==> config.mk <==
export PLATFORM = asap7
export DESIGN_NAME = yapp_tx_engine
export DESIGN_NICKNAME = d
export VERILOG_FILES = /design/src/rtl/yapp_tx_pkg.sv /design/src/rtl/yapp_tx_fifo.sv /design/src/rtl/yapp_tx_engine.sv
export SDC_FILE = /design/constraint.sdc
export NUM_CORES = 1
export LEC_CHECK = 0
export BUFFER_PORTS_ARGS = -buffer_cell BUFx2_ASAP7_75t_R
export CORE_MARGIN = 1.2
export CORE_UTILIZATION = 60
export CORNER = TC
export CTS_BUF_LIST = BUFx16f_ASAP7_75t_R
export CTS_CLUSTER_SIZE = 25
export DETAILED_ROUTE_END_ITERATION = 12
export PLACE_DENSITY = 0.79
export SLEW_MARGIN = 5
export SYNTH_ARGS = -nofsm -noshare
export SYNTH_HDL_FRONTEND = slang
export SYNTH_SLANG_ARGS = --single-unit
==> constraint.sdc <==
# times in ps, capacitances in fF
create_clock -name clock -period 885 [get_ports clock]
set_input_delay 88.5 -clock clock [delete_from_list [all_inputs] [get_ports clock]]
set_output_delay 88.5 -clock clock [all_outputs]
set_load 10 [all_outputs]
==> src/rtl/yapp_tx_pkg.sv <==
// yapp_tx_pkg: shared state type, limits and header packing for the
// YAPP transmit engine.
package yapp_tx_pkg;

   typedef enum logic [2:0] {
      IDLE,
      WAIT,
      PAY,
      PAR,
      GAP
   } yapp_tx_state_e;

   localparam int YAPP_MAX_LEN = 63;
   localparam int YAPP_LEN_W   = $clog2(YAPP_MAX_LEN + 1);

   function automatic logic [7:0] yapp_hdr(
      input logic [1:0]            addr,
      input logic [YAPP_LEN_W-1:0] len
   );
      return {len, addr};
   endfunction

endpackage

==> src/rtl/yapp_tx_fifo.sv <==
// yapp_tx_fifo: synchronous show-ahead byte FIFO; head byte is always
// visible on o_data while not empty.
module yapp_tx_fifo #(
   parameter int DEPTH = 64,
   localparam int AW   = $clog2(DEPTH)
) (
   input  logic          i_clock,
   input  logic          i_reset_n,
   input  logic          i_push,
   input  logic [7:0]    i_data,
   input  logic          i_pop,
   output logic [7:0]    o_data,
   output logic          o_full,
   output logic          o_empty,
   output logic [AW:0]   o_count
);

   logic [7:0]    r_mem [DEPTH];
   logic [AW-1:0] r_wr;
   logic [AW-1:0] r_rd;
   logic [AW:0]   r_cnt;
   logic          w_push;
   logic          w_pop;

   assign o_full  = (r_cnt == (AW+1)'(DEPTH));
   assign o_empty = (r_cnt == '0);
   assign o_count = r_cnt;
   assign o_data  = r_mem[r_rd];

   assign w_push = i_push && !o_full;
   assign w_pop  = i_pop && !o_empty;

   always_ff @(posedge i_clock) begin
      if (w_push) r_mem[r_wr] <= i_data;
   end

   always_ff @(posedge i_clock or negedge i_reset_n) begin
      if (!i_reset_n) begin
         r_wr  <= '0;
         r_rd  <= '0;
         r_cnt <= '0;
      end else begin
         if (w_push) r_wr <= r_wr + AW'(1);
         if (w_pop)  r_rd <= r_rd + AW'(1);
         unique case ({w_push, w_pop})
            2'b10:   r_cnt <= r_cnt + (AW+1)'(1);
            2'b01:   r_cnt <= r_cnt - (AW+1)'(1);
            default: r_cnt <= r_cnt;
         endcase
      end
   end

endmodule

==> src/rtl/yapp_tx_engine.sv <==
// yapp_tx_engine: frames buffered payload into YAPP packets for the router.
// Optional YAPP_TX_PERR_EN adds inject_perr to corrupt a packet's parity.
module yapp_tx_engine
   import yapp_tx_pkg::*;
#(
   parameter int GAP_CYCLES = 1,
   parameter int FIFO_DEPTH = 64,
   parameter int CNT_W      = 16
) (
   input  logic                  clock,
   input  logic                  reset,
   input  logic                  req_vld,
   output logic                  req_rdy,
   input  logic [1:0]            req_addr,
   input  logic [YAPP_LEN_W-1:0] req_len,
`ifdef YAPP_TX_PERR_EN
   input  logic                  inject_perr,
`endif
   input  logic [7:0]            pay_data,
   input  logic                  pay_vld,
   output logic                  pay_rdy,
   output logic [7:0]            in_data,
   output logic                  in_data_vld,
   input  logic                  in_suspend,
   output logic                  busy,
   output logic                  pkt_done,
   output logic [CNT_W-1:0]      pkt_count
);

   localparam int AW = $clog2(FIFO_DEPTH);
   localparam int GW = (GAP_CYCLES > 1) ? $clog2(GAP_CYCLES) : 1;
   localparam logic [GW-1:0] GAP_LAST = GW'(GAP_CYCLES - 1);

   yapp_tx_state_e        r_state;
   yapp_tx_state_e        w_next;
   logic [1:0]            r_addr;
   logic [YAPP_LEN_W-1:0] r_len;
   logic [YAPP_LEN_W-1:0] r_rem;
   logic [7:0]            r_data;
   logic                  r_vld;
   logic [7:0]            r_par;
   logic                  r_is_par;
   logic [GW-1:0]         r_gap;
   logic                  r_done;
   logic [CNT_W-1:0]      r_count;

   logic                  w_xfer;
   logic                  w_ready;
   logic                  w_pop;
   logic                  w_push;
   logic [7:0]            w_head;
   logic                  w_full;
   logic                  w_empty;
   logic [AW:0]           w_count;
   logic [7:0]            w_hdr;
   logic [7:0]            w_par_out;

`ifdef YAPP_TX_PERR_EN
   logic                  r_perr;
   assign w_par_out = r_par ^ {8{r_perr}};
`else
   assign w_par_out = r_par;
`endif

   // Gating with reset keeps both handshakes low while reset is held.
   assign req_rdy = reset && (r_state == IDLE);
   assign pay_rdy = reset && !w_full;

   assign in_data     = r_data;
   assign in_data_vld = r_vld;
   assign busy        = (r_state != IDLE);
   assign pkt_done    = r_done;
   assign pkt_count   = r_count;

   assign w_xfer  = r_vld && !in_suspend;
   assign w_ready = (w_count >= (AW+1)'(r_len));
   assign w_pop   = (r_state == PAY) && w_xfer && !w_empty;
   assign w_push  = pay_vld && pay_rdy;
   assign w_hdr   = yapp_hdr(r_addr, r_len);

   yapp_tx_fifo #(
      .DEPTH (FIFO_DEPTH)
   ) u_fifo (
      .i_clock   (clock),
      .i_reset_n (reset),
      .i_push    (w_push),
      .i_data    (pay_data),
      .i_pop     (w_pop),
      .o_data    (w_head),
      .o_full    (w_full),
      .o_empty   (w_empty),
      .o_count   (w_count)
   );

   always_ff @(posedge clock or negedge reset) begin
      if (!reset) r_state <= IDLE;
      else        r_state <= w_next;
   end

   always_comb begin
      w_next = r_state;
      unique case (r_state)
         IDLE: if (req_vld) w_next = WAIT;
         WAIT: if (w_ready) w_next = (r_len == '0) ? PAR : PAY;
         PAY:  if (w_xfer && r_rem == YAPP_LEN_W'(1)) w_next = PAR;
         PAR:  if (w_xfer && r_is_par) w_next = GAP;
         GAP:  if (r_gap == GAP_LAST) w_next = IDLE;
         default: w_next = IDLE;
      endcase
   end

   always_ff @(posedge clock or negedge reset) begin
      if (!reset) begin
         r_addr   <= '0;
         r_len    <= '0;
         r_rem    <= '0;
         r_data   <= '0;
         r_vld    <= 1'b0;
         r_par    <= '0;
         r_is_par <= 1'b0;
         r_gap    <= '0;
         r_done   <= 1'b0;
         r_count  <= '0;
`ifdef YAPP_TX_PERR_EN
         r_perr   <= 1'b0;
`endif
      end else begin
         r_done <= 1'b0;
         unique case (r_state)
            IDLE: if (req_vld) begin
               r_addr <= req_addr;
               r_len  <= req_len;
`ifdef YAPP_TX_PERR_EN
               r_perr <= inject_perr;
`endif
            end
            WAIT: if (w_ready) begin
               r_data   <= w_hdr;
               r_vld    <= 1'b1;
               r_par    <= w_hdr;
               r_rem    <= r_len;
               r_is_par <= 1'b0;
            end
            PAY: if (w_xfer) begin
               r_data <= w_head;
               r_par  <= r_par ^ w_head;
               r_rem  <= r_rem - YAPP_LEN_W'(1);
            end
            // First transfer here retires the last data byte; second retires parity.
            PAR: if (w_xfer) begin
               if (!r_is_par) begin
                  r_data   <= w_par_out;
                  r_is_par <= 1'b1;
               end else begin
                  r_vld   <= 1'b0;
                  r_done  <= 1'b1;
                  r_count <= r_count + CNT_W'(1);
                  r_gap   <= '0;
               end
            end
            GAP: r_gap <= r_gap + GW'(1);
            default: r_gap <= '0;
         endcase
      end
   end

endmodule

* After elaboration in Yosys (flattened, before gate mapping) *
Memories as Yosys holds them, arrays and structs flattened.
Index checks and enable logic that the tools add are counted.

operators by class
  $add $sub $neg = 7
  $lt $le $gt $ge = 1
  equal/unequal tests = 17
  multiplexer cells = 31
  bitwise logic cells = 2
  reduce and logical (&&, ||, !) cells = 30

operators by type and width
  kind                                                                 count
  8-bit 2-to-1 mux                                                     5
  8-bit one-hot mux with 3 select lines                                1
  16-bit by 1-bit adder with 16-bit output (second input constant)     1
  2-bit inequality test (second input constant)                        8
  8-bit one-hot mux with 2 select lines                                1
  3-bit 2-to-1 mux                                                     5
  3-bit one-hot mux with 5 select lines                                1
  7-bit one-hot mux with 2 select lines                                1
  6-bit by 1-bit adder with 6-bit output (second input constant)       2
  6-bit 2-to-1 mux                                                     2
  6-bit one-hot mux with 2 select lines                                1
  3-bit AND reduction                                                  4
  1-bit 2-to-1 mux                                                     11
  1-bit logical AND                                                    10
  5-bit AND reduction                                                  2
  8-bit bitwise XOR                                                    1
  7-bit by 1-bit adder with 7-bit output (second input constant)       1
  7-bit == test (second input constant)                                1
  7-bit by 6-bit >= comparator with 1-bit output                       1
  7-bit logical NOT                                                    1
  7-bit by 1-bit subtractor with 7-bit output (second input constant)  1
  3-bit by 2-bit == test with 1-bit output (second input constant)     2
  6-bit by 1-bit == test with 1-bit output (second input constant)     1
  6-bit logical NOT                                                    1
  other kinds (17)                                                     23

word-level totals
  flip-flop bits (word level) = 72
  RAM bits = 512
  input port bits = 21
  output and inout port bits = 29
  logic and storage cells = 103
  memories = 1

memories
  memory        words  width  read ports  clocked after Yosys merged registers in  wr ports  RTL line            text
  u_fifo.r_mem  64     8      1           0                                        1         yapp_tx_fifo.sv:18  logic [7:0] r_mem [DEPTH];

* Logic depth before layout (Yosys ltp) *
Gate-level depths: netlist (run 1).

  depth in word-level cells = 7
  gate-level depth with buffers = 11
  gate-level depth less buffers = 9

* Hierarchy *
A second synthesis (run 1) with hierarchy kept.

second synthesis, totals
  cell total of the unflattened synthesis = 3,080
  area total of the unflattened synthesis = 409.829 um2

modules (own cells, without submodules)
  module          times used  cells an instance  area an instance (um2)  sequential area each (um2)
  yapp_tx_fifo    1           2,757              364.529                 156.502
  yapp_tx_engine  1           323                45.300                  20.091

* Least setup slack after synthesis (run 1) *
Ideal clock, no wire load.

  kind = input -> register
  start = input port in_suspend
  end = register r_count[15], in the netlist pkt_count[15]
  arrival time = 445.0 ps
  setup slack = 431.4 ps
  stages on the path = 8
  path buffers = 0
  cells stage by stage = OR3x1 > OR4x1 > OR3x1 > OR5x1 > OR5x1 > OR5x1 > NOR2x1 > XNOR2x2

between the ends
  word-level cells in the longest chain between the ends = 3

RTL lines
  what                           RTL line               text
  start, declared                yapp_tx_engine.sv:24   input logic in_suspend,
  1-bit logical NOT              yapp_tx_engine.sv:75   assign w_xfer = r_vld && !in_suspend;
  1-bit logical AND              yapp_tx_engine.sv:75
  3-bit AND reduction (no line)  -
  end signal, assigned           yapp_tx_engine.sv:157  r_count <= r_count + CNT_W'(1);
  end, declared                  yapp_tx_engine.sv:45   logic [CNT_W-1:0] r_count;

No other way between the ends.
A chain may end at the register's enable or synchronous reset.

* Worst setup path after layout (run 1) *
  start = register u_fifo.r_rd[0]
  end = register r_par[5]

between the ends
  word-level cells in the longest chain between the ends = 4

RTL lines
  what                                   RTL line               text
  start, declared                        yapp_tx_fifo.sv:20     logic [AW-1:0] r_rd;
  start signal, assigned                 yapp_tx_fifo.sv:44     if (w_pop) r_rd <= r_rd + AW'(1);
  memory read 64 x 8 bit                 -
  8-bit bitwise XOR                      yapp_tx_engine.sv:146  r_par <= r_par ^ w_head;
  8-bit 2-to-1 mux                       yapp_tx_engine.sv:144  PAY: if (w_xfer) begin
  8-bit one-hot mux with 2 select lines  yapp_tx_engine.sv:129  unique case (r_state)
  end signal, assigned                   yapp_tx_engine.sv:140  r_par <= w_hdr;
  end signal, assigned                   yapp_tx_engine.sv:146
  end, declared                          yapp_tx_engine.sv:41   logic [7:0] r_par;

No other way between the ends. The select of a mux whose other input is x is not followed.

==> results.json, run 1 <==
{
  "outcome": "finished, violations left",
  "violations": "max-slew violations",
  "cap_viol_max_count": 0,
  "ys.warnings.count": 1,
  "cts_tree": "done",
  "post_route_total_power_uw": 3590,
  "core-area_um2": 677,
  "worstSetupEndpointType": "flop",
  "worstSetupStartpointType": "flop",
  "max_transition_margin": -0.168,
  "numCtsBuffers": 31,
  "data_required_time_of_the_worst_path_ps": 947,
  "htree_num_levels": 1,
  "hp-class": "in2async",
  "initial_core_util": 0.609,
  "synthesized_instance_count": 3166,
  "initial_drc_count": 694,
  "ys_ff_latch": 584,
  "grt_pass1_vias": 24500,
  "dpl_worst_slack_ps": 307,
  "timing.clock.skew_ps": 11.7,
  "max_slew.worst_pin.slew_ps": 374,
  "globalRouteTotalUtil": 0.126,
  "post_route_setup_tns_ps": 0,
  "num_vias": 28000,
  "slowest_stage_cell_cp": "DFFASRHQNx1_ASAP7_75t_R",
  "crit_type": "reg2reg",
  "synth_xor_xnor_area_share": 0.0105,
  "rsz0062_at_grt": "no",
  "power_per_unit_of_standard_cell_area_mw_per_mm2": 8550,
  "ir_drop_v": 0.00524,
  "num_antenna_cells": 0,
  "cp_data_arrival_time_ps": 672,
  "dieWidth_um": 28.6,
  "p_leak_uw": 0.369,
  "setup_slack_ps": 275,
  "final_critical_period_ps": 610,
  "synthesized_area_per_cell_um2": 0.130,
  "yosysTopAreaCellShare": 0.362,
  "finalSetupViolations": 0,
  "globalRouteOverflowTotal": 0,
  "critical-path-top-delay-family": "compound AO/OA/AOI/OAI gates",
  "drt_drc_violations_left": 0,
  "ant_nets": 0,
  "worstPathBufferInverterCount": 1,
  "fin_util": 0.621,
  "post_dp_cell_area_um2": 409,
  "synthesis.area_um2": 413,
  "synth_simple_gate_area_share": 0.215,
  "maximum_number_of_pins_on_one_net_before_global_route_repair": 140,
  "post_cts_hold_buffer_count": 0,
  "final_max_slew_viol_count": 57,
  "clkSinkCount": 584,
  "postCtsSetupBuffers": 0,
  "timing.final.crit_share": 0.690,
  "placement.io_buffers": 49,
  "synth_comb_area_leader": "compound AO/OA/AOI/OAI gates",
  "avgViaCountPerCell": 8.40,
  "die_y_um": 28.6,
  "detail_route.wirelength_um": 8920,
  "routabilityCongestion": 0.605,
  "drt-wirelength-per-cell_um": 2.68,
  "fp.dieArea_um2": 820,
  "area_delta_synth_final_pct": 1.84,
  "design.final.nets": 3085,
  "synth.yosys.seq_area_share": 0.428,
  "io-pin-count": 50,
  "synth_compound_area_frac": 0.272,
  "synth.top_cells.by_area": "DFFHQNx1_ASAP7_75t_R 36%, NAND2x1_ASAP7_75t_R 14%, OA21x2_ASAP7_75t_R 13%, DFFASRHQNx1_ASAP7_75t_R 6.6%, AO21x1_ASAP7_75t_R 5.0%",
  "clk_path_buf_depth": 3,
  "synth_top_flop_cell": "DFFHQNx1_ASAP7_75t_R",
  "detailedRoute.firstPassIterationCount": 4,
  "dp_hpwl_um": 5670,
  "max_freq_mhz": 1640,
  "synthAdderAreaFrac": 0.000812,
  "path_cells": "BUFx10 -> OA211x2 -> AO21x1 -> OA21x2 -> OR5x1 -> AO31x2 -> OAI21x1 -> AO22x1",
  "finalInstanceArea_um2": 420,
  "worstSkewPairLatency_ps": 85,
  "cts-resized-gates": 0,
  "rows": 96,
  "timing_hold_violations_final": 0,
  "synth_area_leader_cell": "DFFHQNx1_ASAP7_75t_R",
  "critical_path.max_fanout": 139,
  "clk_transition_reported_paths_ps": 17,
  "crit_path_max_incr_delay_ps": 119,
  "async_reset_ff_frac": 0.123,
  "clockRootBuffer": "BUFx16f_ASAP7_75t_R",
  "post_route_cells_drive_above_1_share": 0.302,
  "synth.lib_cells_used.distinct": 37,
  "grt_first_pass_wirelength_um": 13500
}
-- through the flow --
| stage | hold slack (ps) | std cells |
|---|---|---|
| 3_3_place_gp | 55.5 | 3271 |
| 3_5_place_dp | 55.9 | 3271 |
| 6_report | 15.9 | 3328 |
| 5_1_grt | 12.2 | 3328 |
| 2_1_floorplan | 53.6 | 3237 |
| 4_1_cts | 10.8 | 3328 |
-- metal layers --
metal  routed length (um)  vias up  track usage
M1                      -    10300            -
M2                   3350    15700        0.309
M3                   4380     1792        0.259
M4                    975      152       0.0236
M5                    185       10       0.0177
M6                     20        2      0.00171
M7                      4        -     0.000475
-- final timing paths --
check                                          from             endpoint  slack, ps  cells past startpoint
worst max-delay path                 u_fifo.r_rd[0]             r_par[5]        275                      8
worst min-delay path                          reset            r_addr[1]         16                      1
worst max register to register       u_fifo.r_rd[0]             r_par[5]        275                      8
worst min register to register  u_fifo.r_mem[21][5]  u_fifo.r_mem[21][5]         56                      1
max in group asynchronous                     reset        pkt_count[15]        721                      2
min in group clock                       req_len[3]             r_len[3]         23                      2
-- cell families after synthesis --
logic type | count (synthesis)
other | 1
AOI/OAI and AO/OA | 1048
buffers and inverters | 507
DFF | 584
xor gates and xnor gates | 27
and+or+nand+nor | 997
adders and majority gates | 2
-- flip-flops by register name (all words and copies together) (netlist names), 2 cells and up --
name,flops
pkt_count,16
r_state,3
r_len,6
r_rem,6
r_par,8
u_fifo.r_rd,6
u_fifo.r_wr,6
u_fifo.o_count,7
u_fifo.r_mem,512
r_addr,2
in_data,8
-- synthesized netlist by cell type, types with 4 or more instances --
| cell | n |
|---|---|
| OA33x2_ASAP7_75t_R | 4 |
| OA21x2_ASAP7_75t_R | 524 |
| OA31x2_ASAP7_75t_R | 8 |
| DFFHQNx1_ASAP7_75t_R | 512 |
| OR3x1_ASAP7_75t_R | 31 |
| AO33x2_ASAP7_75t_R | 24 |
| AOI211x1_ASAP7_75t_R | 23 |
| OAI21x1_ASAP7_75t_R | 59 |
| AO222x2_ASAP7_75t_R | 16 |
| NOR2x1_ASAP7_75t_R | 82 |
| AO32x1_ASAP7_75t_R | 9 |
| OR4x1_ASAP7_75t_R | 42 |
| DFFASRHQNx1_ASAP7_75t_R | 72 |
| AND3x1_ASAP7_75t_R | 35 |
| OR2x2_ASAP7_75t_R | 60 |
| OR5x1_ASAP7_75t_R | 19 |
| NAND2x1_ASAP7_75t_R | 682 |
| OA211x2_ASAP7_75t_R | 112 |
| AO21x1_ASAP7_75t_R | 238 |
| AND2x2_ASAP7_75t_R | 26 |
| XNOR2x2_ASAP7_75t_R | 26 |
| OAI22x1_ASAP7_75t_R | 6 |
| BUFx2_ASAP7_75t_R | 279 |
| AND5x1_ASAP7_75t_R | 5 |
| INVx1_ASAP7_75t_R | 228 |
| AND4x1_ASAP7_75t_R | 14 |
| AOI21x1_ASAP7_75t_R | 13 |
| AO22x1_ASAP7_75t_R | 4 |
| AO31x2_ASAP7_75t_R | 4 |
-- area by class of cell --
cell class,count,area [um^2]
clock buffers,32,10.3
well taps,241,7.03
fillers,3379,257
flip-flops and latches,584,177
repair buffers,72,5.88
tie cells,72,3.15
clock inverters,25,1.62
multi-input cells,2074,206
inverters,228,10.0
-- cell usage in the layout (no fill, tap or decap), types with 19 or more instances in the layout --
master                     n
NAND2x1_ASAP7_75t_R      682
OA21x2_ASAP7_75t_R       524
DFFHQNx1_ASAP7_75t_R     512
AO21x1_ASAP7_75t_R       238
INVx1_ASAP7_75t_R        233
OA211x2_ASAP7_75t_R      112
NOR2x1_ASAP7_75t_R        82
DFFASRHQNx1_ASAP7_75t_R   72
TIEHIx1_ASAP7_75t_R       72
OR2x2_ASAP7_75t_R         60
OAI21x1_ASAP7_75t_R       59
BUFx2_ASAP7_75t_R         49
OR4x1_ASAP7_75t_R         42
AND3x1_ASAP7_75t_R        35
BUFx16f_ASAP7_75t_R       32
OR3x1_ASAP7_75t_R         31
AND2x2_ASAP7_75t_R        26
XNOR2x2_ASAP7_75t_R       26
AO33x2_ASAP7_75t_R        24
AOI211x1_ASAP7_75t_R      23
OR5x1_ASAP7_75t_R         19
BUFx3_ASAP7_75t_R         19
-- report_power, final --
| part | internal, uW | switching (uW) | leakage (uW) |
|---|---|---|---|
| clock network | 257 | 275 | 0.0179 |
| registers | 1210 | 207 | 0.124 |
| logic | 785 | 861 | 0.227 |
Power figures use the tool's default switching activity.
==> run 2: changes to the inputs <==
--- a/config.mk
+++ b/config.mk
@@ -5,6 +5,7 @@
 export SDC_FILE = /design/constraint.sdc
 export NUM_CORES = 1
 export LEC_CHECK = 0
+export ABC_AREA = 1
 export BUFFER_PORTS_ARGS = -buffer_cell BUFx2_ASAP7_75t_R
 export CORE_MARGIN = 1.2
 export CORE_UTILIZATION = 60
==> constraint.sdc (replaced) <==
# times in ps, capacitances in fF
create_clock -name clock -period 626 [get_ports clock]
set_input_delay 62.6 -clock clock [delete_from_list [all_inputs] [get_ports clock]]
set_output_delay 62.6 -clock clock [all_outputs]
set_load 10 [all_outputs]
==> results.json, run 2 <==
{
  "outcome": "complete, no violations",
  "area_taken_by_multi_input_logic_gates_um2": 261,
  "mostFrequentLayoutCells": "613 x NOR2x1_ASAP7_75t_R, 603 x INVx1_ASAP7_75t_R, 520 x AO21x1_ASAP7_75t_R",
  "cts_tree": "done",
  "timing.clock.skew_ps": 8.88,
  "timing.final.crit_share": 0.871,
  "largest_register": "u_fifo.r_mem",
  "synth.yosys.seq_area_share": 0.362,
  "dieWidth_um": 30.9,
  "post_synth_most_frequent_cells": "613 x INVx1_ASAP7_75t_R, 613 x NOR2x1_ASAP7_75t_R, 520 x AO21x1_ASAP7_75t_R",
  "worst_hold_path.num_cells": 2,
  "data_required_time_of_the_worst_path_ps": 678,
  "drt-wirelength-per-cell_um": 2.33,
  "io-pin-count": 50,
  "placement.io_buffers": 49,
  "max_transition_margin": 0.147,
  "reg2reg_depth": 12,
  "synthesis.area_um2": 488,
  "hp-class": "in2reg",
  "dp_hpwl_um": 6640,
  "globalRouteOverflowTotal": 0,
  "detail_route.wirelength_um": 10100,
  "synth.lib_cells_used.distinct": 44,
  "initial_core_util": 0.605,
  "ys_ff_latch": 584,
  "filler_cell_count": 4305,
  "routabilityCongestion": 0.627,
  "critical_path.max_fanout": 81,
  "max_freq_mhz": 1830,
  "core-area_um2": 807,
  "final_max_slew_viol_count": 0,
  "ant_nets": 0,
  "largest_register_ff_count": 512,
  "slowest_stage_cell_cp": "DFFASRHQNx1_ASAP7_75t_R",
  "worstPathBufferInverterCount": 3,
  "num_vias": 32600,
  "htree_num_levels": 2,
  "hold_path_startpoint": "req_addr[0]",
  "globalRouteTotalUtil": 0.125,
  "critical-path-top-delay-family": "buffers and inverters",
  "detailedRoute.firstPassIterationCount": 4,
  "whs_endpoint": "r_addr[0]",
  "clockRootBuffer": "BUFx16f_ASAP7_75t_R",
  "initial_drc_count": 711,
  "post_route_setup_tns_ps": 0,
  "layout.cells.most_common": "NOR2x1_ASAP7_75t_R",
  "clk_transition_reported_paths_ps": 17,
  "layout.area.seq_um2": 177,
  "finalSetupViolations": 0,
  "worstSkewPairLatency_ps": 80,
  "grt_pass1_vias": 28500,
  "max_slew.worst_pin.slew_ps": 273,
  "area_delta_synth_final_pct": 2.53,
  "cp_data_arrival_time_ps": 598,
  "r2r_setup_slack_ps": 81,
  "clk_path_buf_depth": 3,
  "path_cells": "BUFx10 -> BUFx24 -> OR2x2 -> NAND3x1 -> NAND2x1 -> INVx1 -> OAI21x1 -> AOI21x1 -> OAI21x1 -> AOI21x1 -> AOI21x1 -> OAI21x1",
  "ir_drop_v": 0.00615,
  "synth_comb_area_leader": "simple AND/OR/NAND/NOR gates",
  "power_per_unit_of_standard_cell_area_mw_per_mm2": 12500,
  "design.final.nets": 4046,
  "synth_area_leader_cell": "DFFHQNx1_ASAP7_75t_R",
  "num_antenna_cells": 0,
  "crit_type": "reg2reg",
  "worstSetupEndpointType": "flop",
  "numCtsBuffers": 34,
  "synthesized_instance_count": 4115,
  "p_leak_uw": 0.396,
  "synth_compound_area_frac": 0.254,
  "reg_to_reg_end": "r_par[6]",
  "rsz0062_at_grt": "no",
  "async_reset_ff_frac": 0.123,
  "crit-reg2reg-launch": "u_fifo.r_rd[0]",
  "maximum_number_of_pins_on_one_net_before_global_route_repair": 159,
  "crit_path_max_incr_delay_ps": 89,
  "die_y_um": 30.9,
  "rows": 105,
  "grt_first_pass_wirelength_um": 15500,
  "yosysTopAreaCellShare": 0.306,
  "synth_simple_gate_area_share": 0.269,
  "fin_util": 0.621,
  "avgViaCountPerCell": 7.55,
  "cap_viol_max_count": 0,
  "fp.dieArea_um2": 957,
  "synthesized_area_per_cell_um2": 0.119,
  "drt_drc_violations_left": 0,
  "worstSetupStartpointType": "flop",
  "final_critical_period_ps": 545,
  "timing_hold_violations_final": 0,
  "ys.warnings.count": 1,
  "clkSinkCount": 584,
  "synth_top_flop_cell": "DFFHQNx1_ASAP7_75t_R",
  "synth.top_cells.by_area": "DFFHQNx1_ASAP7_75t_R 31%, NOR2x1_ASAP7_75t_R 11%, AO21x1_ASAP7_75t_R 9.3%, AOI21x1_ASAP7_75t_R 9.2%, NAND2x1_ASAP7_75t_R 8.1%",
  "post_route_cells_drive_above_1_share": 0.106,
  "synth_xor_xnor_area_share": 0.00985,
  "synthAdderAreaFrac": 0.000687
}
-- run 2: cell count changes after synthesis, sizes merged, moves of 212 or more --
cell	delta
AOI21	+373
OA21	-452
NOR2	+540
NAND2	-212
INV	+389
AO21	+294
-- run 2: worst reg2reg max path: stages, from the launching register on --
cell and delay, ps:
DFFASRHQNx1_ASAP7_75t_R 89, BUFx10_ASAP7_75t_R 60, BUFx24_ASAP7_75t_R 84, OR2x2_ASAP7_75t_R 112
NAND3x1_ASAP7_75t_R 15, NAND2x1_ASAP7_75t_R 22, INVx1_ASAP7_75t_R 17, OAI21x1_ASAP7_75t_R 12
AOI21x1_ASAP7_75t_R 27, OAI21x1_ASAP7_75t_R 19, AOI21x1_ASAP7_75t_R 27, AOI21x1_ASAP7_75t_R 20
OAI21x1_ASAP7_75t_R 14
-- run 2: where the power goes --
part           switching, uW  total (uW)  internal, uW
combinational           2070        3330          1260
sequential               247        2060          1810
clock                    411         883           472
total                   2730        6270          3540
-- run 2: what timing repair did --
item	4_1_cts	5_1_grt
hold endpoints to repair	6	0
gates resized for setup	0	0
hold buffers	6	0
setup buffers	0	0
-- run 2: cell type report --
type | instances | share of cell area
flip-flops and latches | 584 | 0.353
clock inverters | 20 | 0.00268
inverters | 617 | 0.0547
well taps | 263 | 0.0153
clock buffers | 42 | 0.0269
repair buffers | 98 | 0.0206
tie cells | 72 | 0.00629
multi-input cells | 2617 | 0.521
-- run 2: how the worst max path moves through the flow --
stage | startpoint | to | cells past startpoint | slack (ps)
2_1_floorplan | u_fifo.o_count[4] | u_fifo.o_count[6] | 14 | 182
4_1_cts | u_fifo.o_count[2] | u_fifo.r_mem[33][4] | 9 | 119
3_5_place_dp | u_fifo.o_count[2] | u_fifo.r_mem[19][2] | 9 | 119
3_3_place_gp | u_fifo.o_count[2] | u_fifo.r_mem[19][2] | 9 | 130
6_report | u_fifo.r_rd[0] | r_par[6] | 12 | 81
5_1_grt | u_fifo.r_rd[0] | r_par[6] | 12 | 74
-- run 2: kinds of logic (layout without fill, tap and decap cells) --
| logic type | count (synthesis) | in the layout |
|---|---|---|
| and+or+nand+nor | 1386 | 1386 |
| AOI/OAI and AO/OA | 1199 | 1199 |
| buffers and inverters | 913 | 777 |
| DFF | 584 | 584 |
| xor gates and xnor gates | 30 | 30 |
| adders and majority gates | 2 | 2 |
| other | 1 | 72 |
-- run 2: through the flow --
| stage | setup WS, ps | instances | area (um^2) | hold slack, ps | total power (uW) |
|---|---|---|---|---|---|
| 2_1_floorplan | 182 | 4186 | 491 | 41.4 | 5010 |
| 4_1_cts | 119 | 4310 | 499 | 2.75 | 6230 |
| 3_3_place_gp | 130 | 4242 | 484 | 57.9 | 5340 |
| 3_5_place_dp | 119 | 4242 | 484 | 59.0 | 5370 |
| 5_1_grt | 73.7 | 4313 | 501 | 4.05 | 6460 |
| 6_report | 80.5 | 4313 | 501 | 10.0 | 6270 |
-- run 2: metal layers --
| metal | up-vias | global-route usage | wire length [um] | share of wire |
|---|---|---|---|---|
| M7 | - | 0 | 0 | 0 |
| M3 | 1945 | 0.251 | 4840 | 0.48 |
| M4 | 128 | 0.0233 | 1180 | 0.12 |
| M6 | 0 | 0 | 5 | 0.00050 |
| M5 | 4 | 0.0160 | 156 | 0.016 |
| M1 | 12600 | - | - | - |
| M2 | 17800 | 0.316 | 3880 | 0.39 |
==> run 3: changes to the inputs <==
--- a/config.mk
+++ b/config.mk
@@ -6,8 +6,7 @@
 export NUM_CORES = 1
 export LEC_CHECK = 0
 export ABC_AREA = 1
-export BUFFER_PORTS_ARGS = -buffer_cell BUFx2_ASAP7_75t_R
-export CORE_MARGIN = 1.2
+export BUFFER_PORTS_ARGS = -buffer_cell BUFx4_ASAP7_75t_R
 export CORE_UTILIZATION = 60
 export CORNER = TC
 export CTS_BUF_LIST = BUFx16f_ASAP7_75t_R
==> results.json, run 3 (synthesized netlist as in run 2, its figures left out) <==
{
  "outcome": "complete, no violations",
  "max_slew.worst_pin.slew_ps": 295,
  "globalRouteOverflowTotal": 0,
  "ant_nets": 0,
  "worstSetupEndpointType": "flop",
  "r2r_setup_slack_ps": 115,
  "crit-reg2reg-launch": "u_fifo.r_rd[0]",
  "rsz0062_at_grt": "no",
  "worst_hold_path.num_cells": 2,
  "final_critical_period_ps": 511,
  "mostFrequentLayoutCells": "613 x NOR2x1_ASAP7_75t_R, 609 x INVx1_ASAP7_75t_R, 520 x AO21x1_ASAP7_75t_R",
  "timing.final.crit_share": 0.816,
  "routabilityCongestion": 0.601,
  "clkSinkCount": 584,
  "maximum_number_of_pins_on_one_net_before_global_route_repair": 89,
  "postCtsSetupBuffers": 0,
  "detail_route.wirelength_um": 9980,
  "max_transition_margin": 0.0794,
  "max_freq_mhz": 1960,
  "clk_transition_reported_paths_ps": 16,
  "post_route_cells_drive_above_1_share": 0.103,
  "grt_pass1_vias": 28100,
  "post_cts_hold_buffer_count": 0,
  "io-pin-count": 50,
  "cts_tree": "done",
  "final_max_slew_viol_count": 0,
  "drt-wirelength-per-cell_um": 2.32,
  "power_per_unit_of_standard_cell_area_mw_per_mm2": 12500,
  "globalRouteTotalUtil": 0.128,
  "reg2reg_depth": 11,
  "worst_setup_path_startpoint": "u_fifo.r_rd[0]",
  "fp.dieArea_um2": 932,
  "post_dp_cell_area_um2": 485,
  "post_route_setup_tns_ps": 0,
  "largest_register_ff_count": 512,
  "area_delta_synth_final_pct": 2.22,
  "reg_to_reg_end": "r_par[3]",
  "avgViaCountPerCell": 7.49,
  "numCtsBuffers": 35,
  "detailedRoute.firstPassIterationCount": 5,
  "core-area_um2": 807,
  "cap_viol_max_count": 0,
  "post_route_total_power_uw": 6220,
  "timing_hold_violations_final": 0,
  "detailed_routed_wire_length_on_m3_um": 4830,
  "drt-m2-wl_um": 3900,
  "initial_drc_count": 668,
  "placement.io_buffers": 49,
  "grt_first_pass_wirelength_um": 15400,
  "route.m4.wl_um": 1080,
  "num_vias": 32300,
  "fin_util": 0.619,
  "layout.cells.most_common": "NOR2x1_ASAP7_75t_R",
  "worstSetupStartpointType": "flop",
  "endpoint": "r_par[3]",
  "dp_hpwl_um": 6560,
  "p_leak_uw": 0.394,
  "cp_data_arrival_time_ps": 564,
  "finalInstanceArea_um2": 499,
  "finalSetupViolations": 0,
  "die_y_um": 30.5,
  "drt_drc_violations_left": 0,
  "design.final.nets": 4041,
  "htree_num_levels": 2,
  "largest_register": "u_fifo.r_mem",
  "hp-class": "in2reg",
  "critical_path.max_fanout": 88,
  "data_required_time_of_the_worst_path_ps": 679,
  "clk_path_buf_depth": 3,
  "ir_drop_v": 0.00584,
  "rows": 105,
  "worstSkewPairLatency_ps": 81,
  "num_antenna_cells": 0,
  "dieWidth_um": 30.5,
  "initial_core_util": 0.605,
  "clockRootBuffer": "BUFx16f_ASAP7_75t_R",
  "crit_type": "reg2reg",
  "timing.clock.skew_ps": 8.86,
  "cts-resized-gates": 0
}
[run 3: changes by cell type in the layout (fill, tap and decap cells not counted), moves of 6 or more]
| cell | change |
|---|---|
| BUFx2_ASAP7_75t_R | -55 |
| BUFx3_ASAP7_75t_R | +10 |
| BUFx4_ASAP7_75t_R | +49 |
| BUFx6f_ASAP7_75t_R | -6 |
| INVx1_ASAP7_75t_R | +6 |
[run 3: worst max-delay path, cell delays in order, from the launching register on]
cell	delay, ps
DFFASRHQNx1_ASAP7_75t_R	108
BUFx6f_ASAP7_75t_R	52
OR2x2_ASAP7_75t_R	58
NAND3x1_ASAP7_75t_R	21
NAND2x1_ASAP7_75t_R	23
INVx1_ASAP7_75t_R	15
OAI21x1_ASAP7_75t_R	12
AOI21x1_ASAP7_75t_R	25
OAI21x1_ASAP7_75t_R	19
AOI21x1_ASAP7_75t_R	29
AOI21x1_ASAP7_75t_R	19
OAI21x1_ASAP7_75t_R	14
[run 3: cell type report]
| cell class | count | area, um^2 |
|---|---|---|
| Multi-Input combinational cell | 2617 | 261 |
| Inverter | 617 | 27.4 |
| Fill cell | 4292 | 308 |
| Clock buffer | 39 | 12.5 |
| Tie cell | 72 | 3.15 |
| Clock inverter | 22 | 1.31 |
| Timing Repair Buffer | 92 | 9.81 |
| Tap cell | 263 | 7.67 |
| Sequential cell | 584 | 177 |
[run 3: routing by layer]
metal	vias up	part of all wire	GRT usage
M7	-	0	0
M6	0	0.00010	0
M5	4	0.017	0.0176
M4	120	0.11	0.0235
M3	1773	0.48	0.261
M2	17700	0.39	0.323
M1	12600	-	-
[run 3: power by group]
| group | switching [uW] | total (uW) | leakage, uW | internal (uW) |
|---|---|---|---|---|
| Combinational | 2070 | 3320 | 0.246 | 1250 |
| Sequential | 242 | 2060 | 0.127 | 1810 |
| Clock | 403 | 842 | 0.0211 | 438 |
| Total | 2710 | 6220 | 0.394 | 3500 |
[run 3: how the worst min path moves through the flow]
stage,from,endpoint,slack (ps)
3_5_place_dp,pkt_count[3],pkt_count[3],60
6_report,req_addr[0],r_addr[0],16
3_3_place_gp,pkt_count[3],pkt_count[3],58
5_1_grt,req_addr[0],r_addr[0],12
4_1_cts,req_addr[0],r_addr[0],9
2_1_floorplan,reset,in_data[0],41
[run 3: metrics by stage]
step                instances  hold WS, ps  setup WS, ps
floorplan                4186         41.4           182
global placement         4245         58.3           142
detailed placement       4245         60.4           135
CTS                      4306         9.43           135
global route             4306         11.5           107
finish                   4306         15.9           115
